$ cat config.mk
export PLATFORM = asap7
export DESIGN_NAME = pipe_stage_reg
export DESIGN_NICKNAME = d
export VERILOG_FILES = /design/src/rtl/pipe_pkg.sv /design/src/rtl/pipe_sat_cnt.sv /design/src/rtl/pipe_stage_reg.sv
export SDC_FILE = /design/constraint.sdc
export NUM_CORES = 1
export LEC_CHECK = 0
export ABC_AREA = 1
export BUFFER_PORTS_ARGS = -buffer_cell BUFx2_ASAP7_75t_R
export CORE_MARGIN = 3
export CORE_UTILIZATION = 49
export CORNER = WC
export DETAILED_ROUTE_END_ITERATION = 6
export PLACE_DENSITY_LB_ADDON = 0.3
export SYNTH_ARGS = -nofsm -noshare
export SYNTH_HDL_FRONTEND = slang
export SYNTH_SLANG_ARGS = --single-unit
$ cat constraint.sdc
# times in ps, capacitances in fF
create_clock -name clk -period 560 [get_ports clk]
set_input_delay 112 -clock clk [delete_from_list [all_inputs] [get_ports clk]]
set_output_delay 112 -clock clk [all_outputs]
set_load 2 [all_outputs]
$ cat src/rtl/pipe_pkg.sv
// Shared types and defaults for the pipeline stage register.
// Holds the stage-contents struct, reset/handler PCs and the per-edge action encoding.
package pipe_pkg;

  localparam int EXC_W       = 5;
  localparam int PC_W_DEF    = 32;
  localparam int INSTR_W_DEF = 32;

  localparam logic [31:0] RESET_PC_DEF   = 32'h0000_3000;
  localparam logic [31:0] HANDLER_PC_DEF = 32'h0000_4180;

  localparam logic [EXC_W-1:0] EXC_NONE = '0;

  typedef struct packed {
    logic                   valid;
    logic [PC_W_DEF-1:0]    pc;
    logic [INSTR_W_DEF-1:0] instr;
    logic [EXC_W-1:0]       exccode;
    logic                   bd;
  } stage_t;

  typedef enum logic [1:0] {
    ACT_LOAD,
    ACT_STALL,
    ACT_FLUSH,
    ACT_REQ
  } stage_act_e;

  // Fixed priority: exception request beats flush beats stall beats load.
  function automatic stage_act_e selectAction(input logic req, input logic flush,
                                              input logic stall);
    if (req)   return ACT_REQ;
    if (flush) return ACT_FLUSH;
    if (stall) return ACT_STALL;
    return ACT_LOAD;
  endfunction

endpackage

$ cat src/rtl/pipe_sat_cnt.sv
// Saturating up-counter used for the stage's optional performance statistics.
// It stops at all-ones and never wraps back to zero.
module pipe_sat_cnt #(
  parameter int CNT_W = 16
) (
  input  logic             clk,
  input  logic             reset,
  input  logic             inc,
  output logic [CNT_W-1:0] count
);

  logic [CNT_W-1:0] count_q;
  logic [CNT_W-1:0] count_d;

  always_comb begin
    count_d = count_q;
    if (inc && (count_q != '1)) begin
      count_d = count_q + CNT_W'(1);
    end
  end

  always_ff @(posedge clk or posedge reset) begin
    if (reset) begin
      count_q <= '0;
    end else begin
      count_q <= count_d;
    end
  end

  assign count = count_q;

endmodule

$ cat src/rtl/pipe_stage_reg.sv
// Pipeline stage register with stall, flush-to-bubble and exception redirect.
// Define PIPE_PERF_EN to add saturating stall/bubble counters (stall_cnt, bubble_cnt).
module pipe_stage_reg
  import pipe_pkg::*;
#(
  parameter int          PC_W       = 32,
  parameter int          INSTR_W    = 32,
  parameter int          EXC_W      = pipe_pkg::EXC_W,
  parameter logic [31:0] RESET_PC   = pipe_pkg::RESET_PC_DEF,
  parameter logic [31:0] HANDLER_PC = pipe_pkg::HANDLER_PC_DEF
`ifdef PIPE_PERF_EN
  ,
  parameter int          CNT_W      = 16
`endif
) (
  input  logic               clk,
  input  logic               reset,
  input  logic               stall,
  input  logic               flush,
  input  logic               req,
  input  logic               in_valid,
  input  logic [PC_W-1:0]    in_pc,
  input  logic [INSTR_W-1:0] in_instr,
  input  logic [EXC_W-1:0]   in_exccode,
  input  logic               in_bd,
  output logic               out_valid,
  output logic [PC_W-1:0]    out_pc,
  output logic [INSTR_W-1:0] out_instr,
  output logic [EXC_W-1:0]   out_exccode,
  output logic               out_bd
`ifdef PIPE_PERF_EN
  ,
  output logic [CNT_W-1:0]   stall_cnt,
  output logic [CNT_W-1:0]   bubble_cnt
`endif
);

  // PC constants keep only their low PC_W bits, zero-extended when PC_W is wider.
  localparam logic [PC_W-1:0] RESET_PC_L   = PC_W'(RESET_PC);
  localparam logic [PC_W-1:0] HANDLER_PC_L = PC_W'(HANDLER_PC);

  logic               valid_q, valid_d;
  logic [PC_W-1:0]    pc_q, pc_d;
  logic [INSTR_W-1:0] instr_q, instr_d;
  logic [EXC_W-1:0]   exccode_q, exccode_d;
  logic               bd_q, bd_d;
  stage_act_e         act;

  assign act = selectAction(req, flush, stall);

  always_comb begin
    valid_d   = valid_q;
    pc_d      = pc_q;
    instr_d   = instr_q;
    exccode_d = exccode_q;
    bd_d      = bd_q;
    case (act)
      ACT_REQ: begin
        valid_d   = 1'b0;
        pc_d      = HANDLER_PC_L;
        instr_d   = '0;
        exccode_d = '0;
        bd_d      = 1'b0;
      end
      // The bubble keeps its PC so a later exception still reports a sane EPC.
      ACT_FLUSH: begin
        valid_d   = 1'b0;
        pc_d      = in_pc;
        instr_d   = '0;
        exccode_d = '0;
        bd_d      = 1'b0;
      end
      ACT_LOAD: begin
        valid_d   = in_valid;
        pc_d      = in_pc;
        bd_d      = in_bd;
        instr_d   = in_valid ? in_instr : '0;
        exccode_d = in_valid ? in_exccode : '0;
      end
      default: ;
    endcase
  end

  always_ff @(posedge clk or posedge reset) begin
    if (reset) begin
      valid_q   <= 1'b0;
      pc_q      <= RESET_PC_L;
      instr_q   <= '0;
      exccode_q <= '0;
      bd_q      <= 1'b0;
    end else begin
      valid_q   <= valid_d;
      pc_q      <= pc_d;
      instr_q   <= instr_d;
      exccode_q <= exccode_d;
      bd_q      <= bd_d;
    end
  end

  assign out_valid   = valid_q;
  assign out_pc      = pc_q;
  assign out_instr   = instr_q;
  assign out_exccode = exccode_q;
  assign out_bd      = bd_q;

`ifdef PIPE_PERF_EN
  // A load of an empty slot counts as a bubble just like a flush or redirect.
  logic stallEvent;
  logic bubbleEvent;

  assign stallEvent  = (act == ACT_STALL);
  assign bubbleEvent = (act == ACT_REQ) || (act == ACT_FLUSH) ||
                       ((act == ACT_LOAD) && !in_valid);

  pipe_sat_cnt #(.CNT_W(CNT_W)) uStallCnt (
    .clk   (clk),
    .reset (reset),
    .inc   (stallEvent),
    .count (stall_cnt)
  );

  pipe_sat_cnt #(.CNT_W(CNT_W)) uBubbleCnt (
    .clk   (clk),
    .reset (reset),
    .inc   (bubbleEvent),
    .count (bubble_cnt)
  );
`endif

endmodule

$ cat asap7_excerpts/config.mk
# Excerpt of asap7/config.mk
# A value set with ?= is a default, which the design's own settings replace.
export DONT_USE_CELLS          = *x1p*_ASAP7* *xp*_ASAP7*
export DONT_USE_CELLS          += SDF* ICG*
export MIN_ROUTING_LAYER       ?= M2
export MIN_CLK_ROUTING_LAYER   ?= M4
export MAX_ROUTING_LAYER       ?= M7
$ cat asap7_excerpts/tech.lef
# Excerpt of asap7/lef/asap7_tech_1x_201209.lef
LAYER M2
  TYPE ROUTING ;
  DIRECTION HORIZONTAL ;
  WIDTH 0.018 ;
  PITCH 0.045 0.036 ;
END M2
LAYER M3
  TYPE ROUTING ;
  DIRECTION VERTICAL ;
  PITCH 0.036 ;
  WIDTH 0.018 ;
END M3
LAYER M4
  TYPE ROUTING ;
  DIRECTION HORIZONTAL ;
  PITCH 0.048 ;
  WIDTH 0.024 ;
END M4
LAYER M5
  TYPE ROUTING ;
  DIRECTION VERTICAL ;
  PITCH 0.048 ;
  WIDTH 0.024 ;
END M5
LAYER M6
  TYPE ROUTING ;
  DIRECTION HORIZONTAL ;
  PITCH 0.064 ;
  WIDTH 0.032 ;
END M6
LAYER M7
  TYPE ROUTING ;
  DIRECTION VERTICAL ;
  PITCH 0.064 ;
  WIDTH 0.032 ;
  TYPE ROUTING ;
  DIRECTION VERTICAL ;
END M7
# Excerpt of asap7/lef/asap7sc7p5t_28_R_1x_220121a.lef
SITE asap7sc7p5t
  CLASS CORE ;
  SIZE 0.054 BY 0.270 ;
END asap7sc7p5t
$ cat asap7_excerpts/setRC.tcl
# Excerpt of asap7/setRC.tcl
# Resistance in kohm and capacitance in fF, per um of wire. Final timing uses extracted values instead.
set_layer_rc -layer M2 -resistance 4.62311E-02 -capacitance 1.84542E-01
set_layer_rc -layer M3 -resistance 3.63251E-02 -capacitance 1.53955E-01
set_layer_rc -layer M4 -resistance 2.03083E-02 -capacitance 1.89434E-01
set_layer_rc -layer M5 -resistance 1.93005E-02 -capacitance 1.71593E-01
set_layer_rc -layer M6 -resistance 1.18619E-02 -capacitance 1.76146E-01
set_layer_rc -layer M7 -resistance 1.25311E-02 -capacitance 1.47030E-01
set_wire_rc -signal -resistance 3.23151E-02 -capacitance 1.73323E-01
set_wire_rc -clock -resistance 5.13971E-02 -capacitance 1.44549E-01
$ cat asap7_excerpts/cells.lib
/* Parts of the Liberty data used for synthesis and timing (excerpt, values as in the source). It
   holds, for a selection of cell families, the type with the most total area after synthesis. Some
   cells of the worst setup path after synthesis are included. Delay tables are given for some arcs
   of that path, cut to the rows and columns near its slews and loads. Of an arc's conditions, only
   those that set its delay on the path are kept. The other tables are samples, cut to their first
   index points. Units and nominal conditions, the same in each file, are given once. Everything
   else is left out. */
/* asap7/lib/NLDM/asap7sc7p5t_AO_RVT_SS_nldm_211120.lib.gz */
library (asap7sc7p5t_AO_RVT_SS_nldm_211120) {
  delay_model : table_lookup;
  capacitive_load_unit (1,ff);
  leakage_power_unit : "1pW";
  time_unit : "1ps";
  voltage_unit : "1V";
  input_threshold_pct_fall : 50;
  input_threshold_pct_rise : 50;
  nom_temperature : 100;
  nom_voltage : 0.63;
  output_threshold_pct_fall : 50;
  output_threshold_pct_rise : 50;
  slew_lower_threshold_pct_fall : 10;
  slew_lower_threshold_pct_rise : 10;
  slew_upper_threshold_pct_fall : 90;
  slew_upper_threshold_pct_rise : 90;
  operating_conditions (PVT_0P63V_100C) {
    process : 1;
    temperature : 100;
    voltage : 0.63;
  }
  lu_table_template (delay_template_7x7_x1) {
    variable_1 : input_net_transition;
    variable_2 : total_output_net_capacitance;
  }
  cell (AOI21x1_ASAP7_75t_R) {
    area : 0.11664;
    pin (Y) {
      direction : output;
      function : "(!A1 * !B) + (!A2 * !B)";
      max_capacitance : 23.04;
      timing () {
        related_pin : "B";
        timing_sense : negative_unate;
        timing_type : combinational;
        when : "(A1 * !A2)";
        cell_rise (delay_template_7x7_x1) {
          index_1 ("10, 20, 40");
          index_2 ("0.36, 0.72, 1.44");
          values ( \
            "14.0341, 16.4854, 21.2389", \
            "17.0664, 19.4792, 24.1901", \
            "21.4104, 24.5949, 30.3571" \
          );
        }
      }
    }
    pin (A1) {
      direction : input;
      capacitance : 1.02945;
      rise_capacitance : 1.02081;
      fall_capacitance : 1.02945;
    }
    pin (A2) {
      direction : input;
      capacitance : 0.885352;
      rise_capacitance : 0.885352;
      fall_capacitance : 0.883103;
    }
    pin (B) {
      direction : input;
      capacitance : 1.06635;
      rise_capacitance : 1.06635;
      fall_capacitance : 1.06424;
    }
  }
}
/* asap7/lib/NLDM/asap7sc7p5t_INVBUF_RVT_SS_nldm_220122.lib.gz */
library (asap7sc7p5t_INVBUF_RVT_SS_nldm_211120) {
  lu_table_template (delay_template_7x7_x1) {
    variable_1 : input_net_transition;
    variable_2 : total_output_net_capacitance;
  }
  cell (BUFx2_ASAP7_75t_R) {
    area : 0.0729;
    pin (Y) {
      direction : output;
      function : "A";
      max_capacitance : 92.16;
      timing () {
        related_pin : "A";
        timing_sense : positive_unate;
        timing_type : combinational;
        cell_rise (delay_template_7x7_x1) {
          index_1 ("20, 40, 80");
          index_2 ("5.76, 11.52");
          values ( \
            "44.8399, 63.53", \
            "51.6744, 70.2806", \
            "62.1418, 80.8792" \
          );
        }
      }
    }
    pin (A) {
      direction : input;
      capacitance : 0.5065;
      rise_capacitance : 0.5065;
      fall_capacitance : 0.506375;
    }
  }
  cell (INVx1_ASAP7_75t_R) {
    area : 0.04374;
    leakage_power () {
      value : 707.158;
    }
    pin (Y) {
      direction : output;
      function : "!A";
      max_capacitance : 46.08;
    }
    pin (A) {
      direction : input;
      capacitance : 0.578766;
      rise_capacitance : 0.578766;
      fall_capacitance : 0.578112;
    }
  }
  cell (INVx2_ASAP7_75t_R) {
    area : 0.05832;
    pin (Y) {
      direction : output;
      function : "!A";
      max_capacitance : 92.16;
      timing () {
        related_pin : "A";
        timing_sense : negative_unate;
        timing_type : combinational;
        cell_rise (delay_template_7x7_x1) {
          index_1 ("10, 20, 40");
          index_2 ("5.76, 11.52, 23.04");
          values ( \
            "24.985, 43.476, 80.2601", \
            "28.6687, 47.0249, 83.9176", \
            "36.1645, 54.5015, 91.3986" \
          );
        }
      }
    }
    pin (A) {
      direction : input;
      capacitance : 1.10936;
      rise_capacitance : 1.10936;
      fall_capacitance : 1.10765;
    }
  }
}
/* asap7/lib/NLDM/asap7sc7p5t_OA_RVT_SS_nldm_211120.lib.gz */
library (asap7sc7p5t_OA_RVT_SS_nldm_211120) {
  lu_table_template (delay_template_7x7_x1) {
    variable_1 : input_net_transition;
    variable_2 : total_output_net_capacitance;
  }
  cell (OAI21x1_ASAP7_75t_R) {
    area : 0.11664;
    leakage_power () {
      value : 1909.21;
    }
    pin (Y) {
      direction : output;
      function : "(!A1 * !A2) + (!B)";
      max_capacitance : 46.08;
      timing () {
        related_pin : "A2";
        timing_sense : negative_unate;
        timing_type : combinational;
        cell_fall (delay_template_7x7_x1) {
          index_1 ("80, 160");
          index_2 ("0.72, 1.44");
          values ( \
            "24.6344, 29.6402", \
            "32.2809, 39.1273" \
          );
        }
      }
    }
    pin (A1) {
      direction : input;
      capacitance : 1.02824;
      rise_capacitance : 1.02824;
      fall_capacitance : 1.01848;
    }
    pin (A2) {
      direction : input;
      capacitance : 0.874367;
      rise_capacitance : 0.874367;
      fall_capacitance : 0.872499;
    }
    pin (B) {
      direction : input;
      capacitance : 1.16756;
      rise_capacitance : 1.16664;
      fall_capacitance : 1.16756;
    }
  }
}
/* asap7/lib/NLDM/asap7sc7p5t_SEQ_RVT_SS_nldm_220123.lib */
library (asap7sc7p5t_SEQ_RVT_SS_nldm_220123) {
  power_lut_template (passive_power_template_7x1) {
    variable_1 : input_transition_time;
  }
  cell (DFFASRHQNx1_ASAP7_75t_R) {
    area : 0.37908;
    leakage_power () {
      value : 4004.39;
    }
    pin (QN) {
      direction : output;
      function : "IQN";
      max_capacitance : 46.08;
    }
    pin (CLK) {
      direction : input;
      capacitance : 0.433982;
      rise_capacitance : 0.433982;
      fall_capacitance : 0.433396;
      internal_power () {
        when : "(!D * !RESETN * !SETN * !QN)";
        rise_power (passive_power_template_7x1) {
          index_1 ("5, 10, 20");
          values ( \
            "0.212268, 0.210696, 0.208206" \
          );
        }
      }
    }
    pin (D) {
      direction : input;
      capacitance : 0.527811;
      rise_capacitance : 0.527811;
      fall_capacitance : 0.521693;
    }
    pin (RESETN) {
      direction : input;
      capacitance : 0.704025;
      rise_capacitance : 0.704025;
      fall_capacitance : 0.701066;
    }
    pin (SETN) {
      direction : input;
      capacitance : 1.02641;
      rise_capacitance : 1.02641;
      fall_capacitance : 1.0259;
    }
    ff (IQN,IQNN) {
      clear : "!SETN";
      clocked_on : "CLK";
      next_state : "!D";
      preset : "!RESETN";
    }
  }
}
/* asap7/lib/NLDM/asap7sc7p5t_SIMPLE_RVT_SS_nldm_211120.lib.gz */
library (asap7sc7p5t_SIMPLE_RVT_SS_nldm_211120) {
  cell (AND2x2_ASAP7_75t_R) {
    area : 0.08748;
    leakage_power () {
      value : 2258.46;
    }
    pin (Y) {
      direction : output;
      function : "(A * B)";
      max_capacitance : 92.16;
    }
    pin (A) {
      direction : input;
      capacitance : 0.447496;
      rise_capacitance : 0.447496;
      fall_capacitance : 0.437154;
    }
    pin (B) {
      direction : input;
      capacitance : 0.490388;
      rise_capacitance : 0.489888;
      fall_capacitance : 0.490388;
    }
  }
  cell (NAND3x1_ASAP7_75t_R) {
    area : 0.16038;
    leakage_power () {
      value : 1108.92;
    }
    pin (Y) {
      direction : output;
      function : "(!A) + (!B) + (!C)";
      max_capacitance : 46.08;
    }
    pin (A) {
      direction : input;
      capacitance : 1.2053;
      rise_capacitance : 1.2042;
      fall_capacitance : 1.2053;
    }
    pin (B) {
      direction : input;
      capacitance : 1.17111;
      rise_capacitance : 1.17111;
      fall_capacitance : 1.12726;
    }
    pin (C) {
      direction : input;
      capacitance : 1.11928;
      rise_capacitance : 1.11928;
      fall_capacitance : 1.06684;
    }
  }
}
Word-level counts from Yosys, hierarchy flattened
Index checks and enable logic that the tools add are counted.
{"block": "totals", "ff_bits": 71, "input_bits": 76, "out_inout_bits": 71, "word_cells": 31}
{"block": "classes", "eq_ne": 2, "muxes": 19, "reduce_logical": 5}
{"op": "case mux 32 bit (2 select lines)", "n": 2}
{"op": "2-to-1 mux 32 bit", "n": 1}
{"op": "2-to-1 mux 2 bit", "n": 6}
{"op": "case mux 5 bit (2 select lines)", "n": 1}
{"op": "2-to-1 mux 1 bit", "n": 6}
{"op": "2-to-1 mux 5 bit", "n": 1}
{"op": "== test 2 bit, second input constant", "n": 2}
{"op": "case mux 1 bit (2 select lines)", "n": 2}
{"op": "nonzero test 2 bit", "n": 2}
{"op": "OR reduction 2 bit", "n": 2}
{"op": "logical NOT 2 bit", "n": 1}

Depth between registers and ports, before layout
{"block": "logic_depth", "ltp_word": 10, "mapped_depth": 6, "mapped_depth_nobuf": 4}

Worst setup path before layout
No wires, ideal clock.
{"block": "synth_path", "kind": "input to register", "startpoint": "input stall", "endpoint": "register instr_q[23], in the netlist out_instr[23]", "setup_time_ps": 37.7, "t_arrival_ps": 297.4, "required_time_ps": 522.3, "setup_slack_ps": 224.9, "cell_stages": 5, "n_path_buf": 2, "cell_sequence": "BUFx2 -> INVx2 -> BUFx2 -> OAI21x1 -> AOI21x1"}
{"block": "synth_between", "elab_chain_len": 9, "elab_cells_between_ends": 13, "cone_classes": "2 x eq/ne; 8 x mux; 3 x reduce/logical"}
{"item": "from (decl)", "line": "pipe_stage_reg.sv:18", "source": "input logic stall,"}
{"item": "2-to-1 mux 1 bit (2 in a row)", "line": "pipe_pkg.sv:34", "source": "if (stall) return ACT_STALL;"}
{"item": "2-to-1 mux 1 bit", "line": "pipe_pkg.sv:33", "source": "if (flush) return ACT_FLUSH;"}
{"item": "2-to-1 mux 2 bit *", "line": "pipe_pkg.sv:35", "source": "return ACT_LOAD;"}
{"item": "2-to-1 mux 2 bit *", "line": "pipe_pkg.sv:34"}
{"item": "2-to-1 mux 2 bit *", "line": "pipe_pkg.sv:33"}
{"item": "== test 2 bit", "line": "pipe_stage_reg.sv:57", "source": "case (act)"}
{"item": "OR reduction 2 bit (no line)"}
{"item": "case mux 32 bit (2 select lines) / nonzero test 2 bit (equally long branches)"}
{"item": "to (signal assigned)", "line": "pipe_stage_reg.sv:94", "source": "instr_q <= instr_d;"}
{"item": "to (decl)", "line": "pipe_stage_reg.sv:44", "source": "logic [INSTR_W-1:0] instr_q, instr_d;"}
Mark *: on every way between the ends. The rest lies on a longest branch, timed or not. The select of a mux whose other input is x is not followed.
A chain may end at the register's enable or synchronous reset.

Worst setup path in the final report
{"block": "layout_path", "startpoint": "register pc_q[23], in the netlist out_pc[23]", "endpoint": "output out_pc[23]"}
{"item": "from (decl)", "line": "pipe_stage_reg.sv:43", "source": "logic [PC_W-1:0] pc_q, pc_d;"}
{"item": "from (signal assigned)", "line": "pipe_stage_reg.sv:93", "source": "pc_q <= pc_d;"}
{"item": "to (decl)", "line": "pipe_stage_reg.sv:27", "source": "output logic [PC_W-1:0] out_pc,"}
No word-level cell between the ends.

Cells and area after synthesis, for the excerpt's cell types
{"cell_type": "DFFASRHQNx1", "n": 71, "area_um2": 26.915}
{"cell_type": "NAND3x1", "n": 104, "area_um2": 16.680}
{"cell_type": "AND2x2", "n": 64, "area_um2": 5.599}
{"cell_type": "OAI21x1", "n": 34, "area_um2": 3.966}
{"cell_type": "INVx1", "n": 74, "area_um2": 3.237}
{"cell_type": "BUFx2", "n": 29, "area_um2": 2.114}
{"cell_type": "AOI21x1", "n": 2, "area_um2": 0.233}
{"cell_type": "INVx2", "n": 1, "area_um2": 0.058}
{"cell_type": "other types (7)", "n": 84, "area_um2": 7.450}
{"cell_type": "all cells", "n": 463, "area_um2": 66.252}

Cell delays on the worst setup path before layout
No wires, ideal clock.
{"block": "synth_launch", "kind": "input to register", "input_arrival_ps": 112.0}
{"cell_type": "BUFx2", "arc": "A->Y", "edge_in_out": "fall->fall", "input_transition_ps": 0.0, "output_load_fF": 4.65, "cell_delay_ps": 35.6}
{"cell_type": "INVx2", "arc": "A->Y", "edge_in_out": "fall->rise", "input_transition_ps": 30.3, "output_load_fF": 6.00, "cell_delay_ps": 33.3}
{"cell_type": "BUFx2", "arc": "A->Y", "edge_in_out": "rise->rise", "input_transition_ps": 47.7, "output_load_fF": 10.55, "cell_delay_ps": 69.2}
{"cell_type": "OAI21x1", "arc": "A2->Y", "edge_in_out": "rise->fall", "input_transition_ps": 80.0, "output_load_fF": 1.06, "cell_delay_ps": 27.0}
{"cell_type": "AOI21x1", "arc": "B->Y", "edge_in_out": "fall->rise", "input_transition_ps": 29.5, "output_load_fF": 0.53, "cell_delay_ps": 20.4}
{"block": "synth_path_end", "t_arrival_ps": 297.4, "required_time_ps": 522.3, "setup_slack_ps": 224.9}

==> results.yml <==
clock_tree:
  numCtsBuffers: 9
  cts_resized: 0
  htree_num_levels: 3
  cts_setup_buffers: 0
  clock_path_buffers: 2
  cts_tree: "built"
  clock-root-buffer: "BUFx4"
  cts.clk_slew.worst_paths_ps: 32
  holdBufCountCts: 0
  clock_sinks: 71
  clock_latency_ps: 91
place:
  hpwl_um: 1283
  gp_congestion: 0.5147
  io_buffers: 146
  dp_worst_setup_slack_ps: 153.3
finish:
  fill_cells: 763
  num-nets-final: 741
  drive_gt1_frac: 0.3632
  diodes: 0
  syn_to_final_growth_pct: 24.87
critical_path:
  ff2ff_path_depth: 3
  required_ps: 448
  crit_type: "flop to output pin"
  cp-start-kind: "flop"
  crit_path_end_kind: "output pin"
  r2r_end: "out_pc[23]"
  reg2reg_setup_slack_ps: 363
  cp_max_fo: 2
  worstReg2RegStart: "out_pc[23]"
  arrival_ps: 254
synthesis:
  yosys.cell_count.top_type: "NAND3x1"
  syn_area_per_cell_sq_um: 0.1431
  synth.top_cells.by_count: "104 x NAND3x1, 74 x INVx1, 71 x DFFASRHQNx1"
  synth_top_area_frac: 0.4062
  ys_seq_elements: 71
  synth_area_leaders: "DFFASRHQNx1 41%, NAND3x1 25%, NAND2x1 9.2%"
  yosysWarningCount: 1
  synth_ff_type: "DFFASRHQNx1"
  synth_cell_types: 15
  syn_inst: 463
  synth_area_sq_um: 66.25
  async_reset_ff_frac: 1.000
  ys_seq_area_frac: 0.4063
  yosys.area.top_type: "DFFASRHQNx1"
detailed_routing:
  dr_total_vias: 4627
  drc: 0
  routed_wl_um: 1688
  dr.first_iter.drc_count: 98
  routedWlPerCell_um: 2.242
  ant_nets: 0
  vias_per_cell: 6.145
  dr.pass1.iters: 6
grt:
  grt_pass1_vias: 4492
  grt_overflow_total: 0
  track_usage: 0.06599
  grt_pass1_wl_um: 2545
  grt_start_max_net_pins: 71
timing:
  setup_violations: 0
  slew-limit-headroom: 0.07543
  worst_slew_pin_slew_ps: 295.9
  finalSetupTns_ps: 0
  min_period_over_period: 0.6539
  slew_viol_final: 0
  fin_ws_ps: 193.8
  period_needed_ps: 366.2
  hold_viol: 0
  clock_skew_ps: 0
  rsz0062_at_grt: "no"
  max_freq_mhz: 2731
die:
  die-area_sq_um: 310.7
  die_x_um: 17.63
  die_h_um: 17.63
  rows: 42
  initial_core_util: 0.5056
  ios: 147
  core_area_sq_um: 131.0
power_and_ir_drop:
  p_leak_nw: 738.8
  powerDensity_nw_per_um2: 2675
  peakVddDrop_v: 0.001072
hold_path:
  hp-class: "primary input to flop"
  worstHoldEndpoint: "out_bd"
  hold_depth: 3
  hold_start: "in_bd"
job:
  maxCapViolCount: 0
outcome:
  status: "finished clean"
-- per-layer routing --
layer	up-vias	global-route usage	routed length, um
M1	1754	-	-
M2	2497	0.1286	553
M3	296	0.1101	687
M4	80	0.05779	318
M5	0	0.03299	128
M6	0	0	0
M7	-	0	0
-- registers in the layout (all words and copies together), names as in the netlist --
register / count
out_exccode: 5
out_valid: 1
out_instr: 32
out_pc: 32
out_bd: 1
-- cells by family (layout without fill, tap and decap cells) --
logic type,after synthesis,after routing,share of synthesized area
compound gates,37,37,0.06602
simple gates,243,243,0.4362
flops,71,71,0.4063
buf+inv,111,247,0.09089
other cells,1,71,0.0006602
-- where the power goes --
part / leakage [nW] / switching, mW / internal [mW]
sequential: 143 / 0.00146 / 0.0807
clock: 27.6 / 0.0387 / 0.0406
combinational: 569 / 0.0377 / 0.0213
-- through the flow --
step	hold slack, ps	instances	util	power, mW	cell area, sq um
CTS	42.95	753	0.6313	0.2232	82.73
floorplan	87.21	533	-	0.1272	69.31
global route	41.62	753	0.6313	0.2306	82.73
detailed placement	94.60	738	0.6186	0.1445	81.06
global placement	91.12	738	0.6186	0.1438	81.06
finish	46.70	753	0.6313	0.2213	82.73
-- worst max-delay path, stage by stage (launching register included) --
cell	delay (ps)
DFFASRHQNx1	92
INVx1	30
BUFx2	40
-- how the worst max path moves through the flow --
stage,startpoint,end,slack [ps],depth (start not counted)
after global routing,out_pc[11],out_pc[11],177,2
after detailed placement,req,out_pc[23],153,6
after floorplan,reset,out_pc[12],11,1
after CTS,out_pc[11],out_pc[11],189,2
final,out_pc[23],out_pc[23],194,2
after global placement,req,out_pc[30],161,6
-- cell usage in the layout (no fill, tap or decap) --
master       Yosys  layout
BUFx4            0       9
INVx1           74      72
BUFx3            7       4
BUFx5            0       5
INVx2            1       1
TIEHIx1          1      71
INVx3            0       1
AND2x2          64      64
NOR2x2           1       1
BUFx8            0       3
AOI21x1          2       2
BUFx2           29     148
OR2x2            3       3
AOI211x1         1       1
INVx5            0       1
DFFASRHQNx1     71      71
NAND3x1        104     104
OAI21x1         34      34
NAND2x1         70      70
NOR2x1           1       1
BUFx6f           0       3
-- area by class of cell --
cell class                      instances  area (sq um)  area share
Tap cell                               84         2.449     0.02961
Inverter                               75         3.383     0.04089
Clock buffer                           15         1.662     0.02009
Multi-Input combinational cell        280         33.27      0.4022
Sequential cell                        71         26.91      0.3253
Tie cell                               71         3.106     0.03754
Timing Repair Buffer                  157         11.94      0.1443
Power figures use the tool's default switching activity.
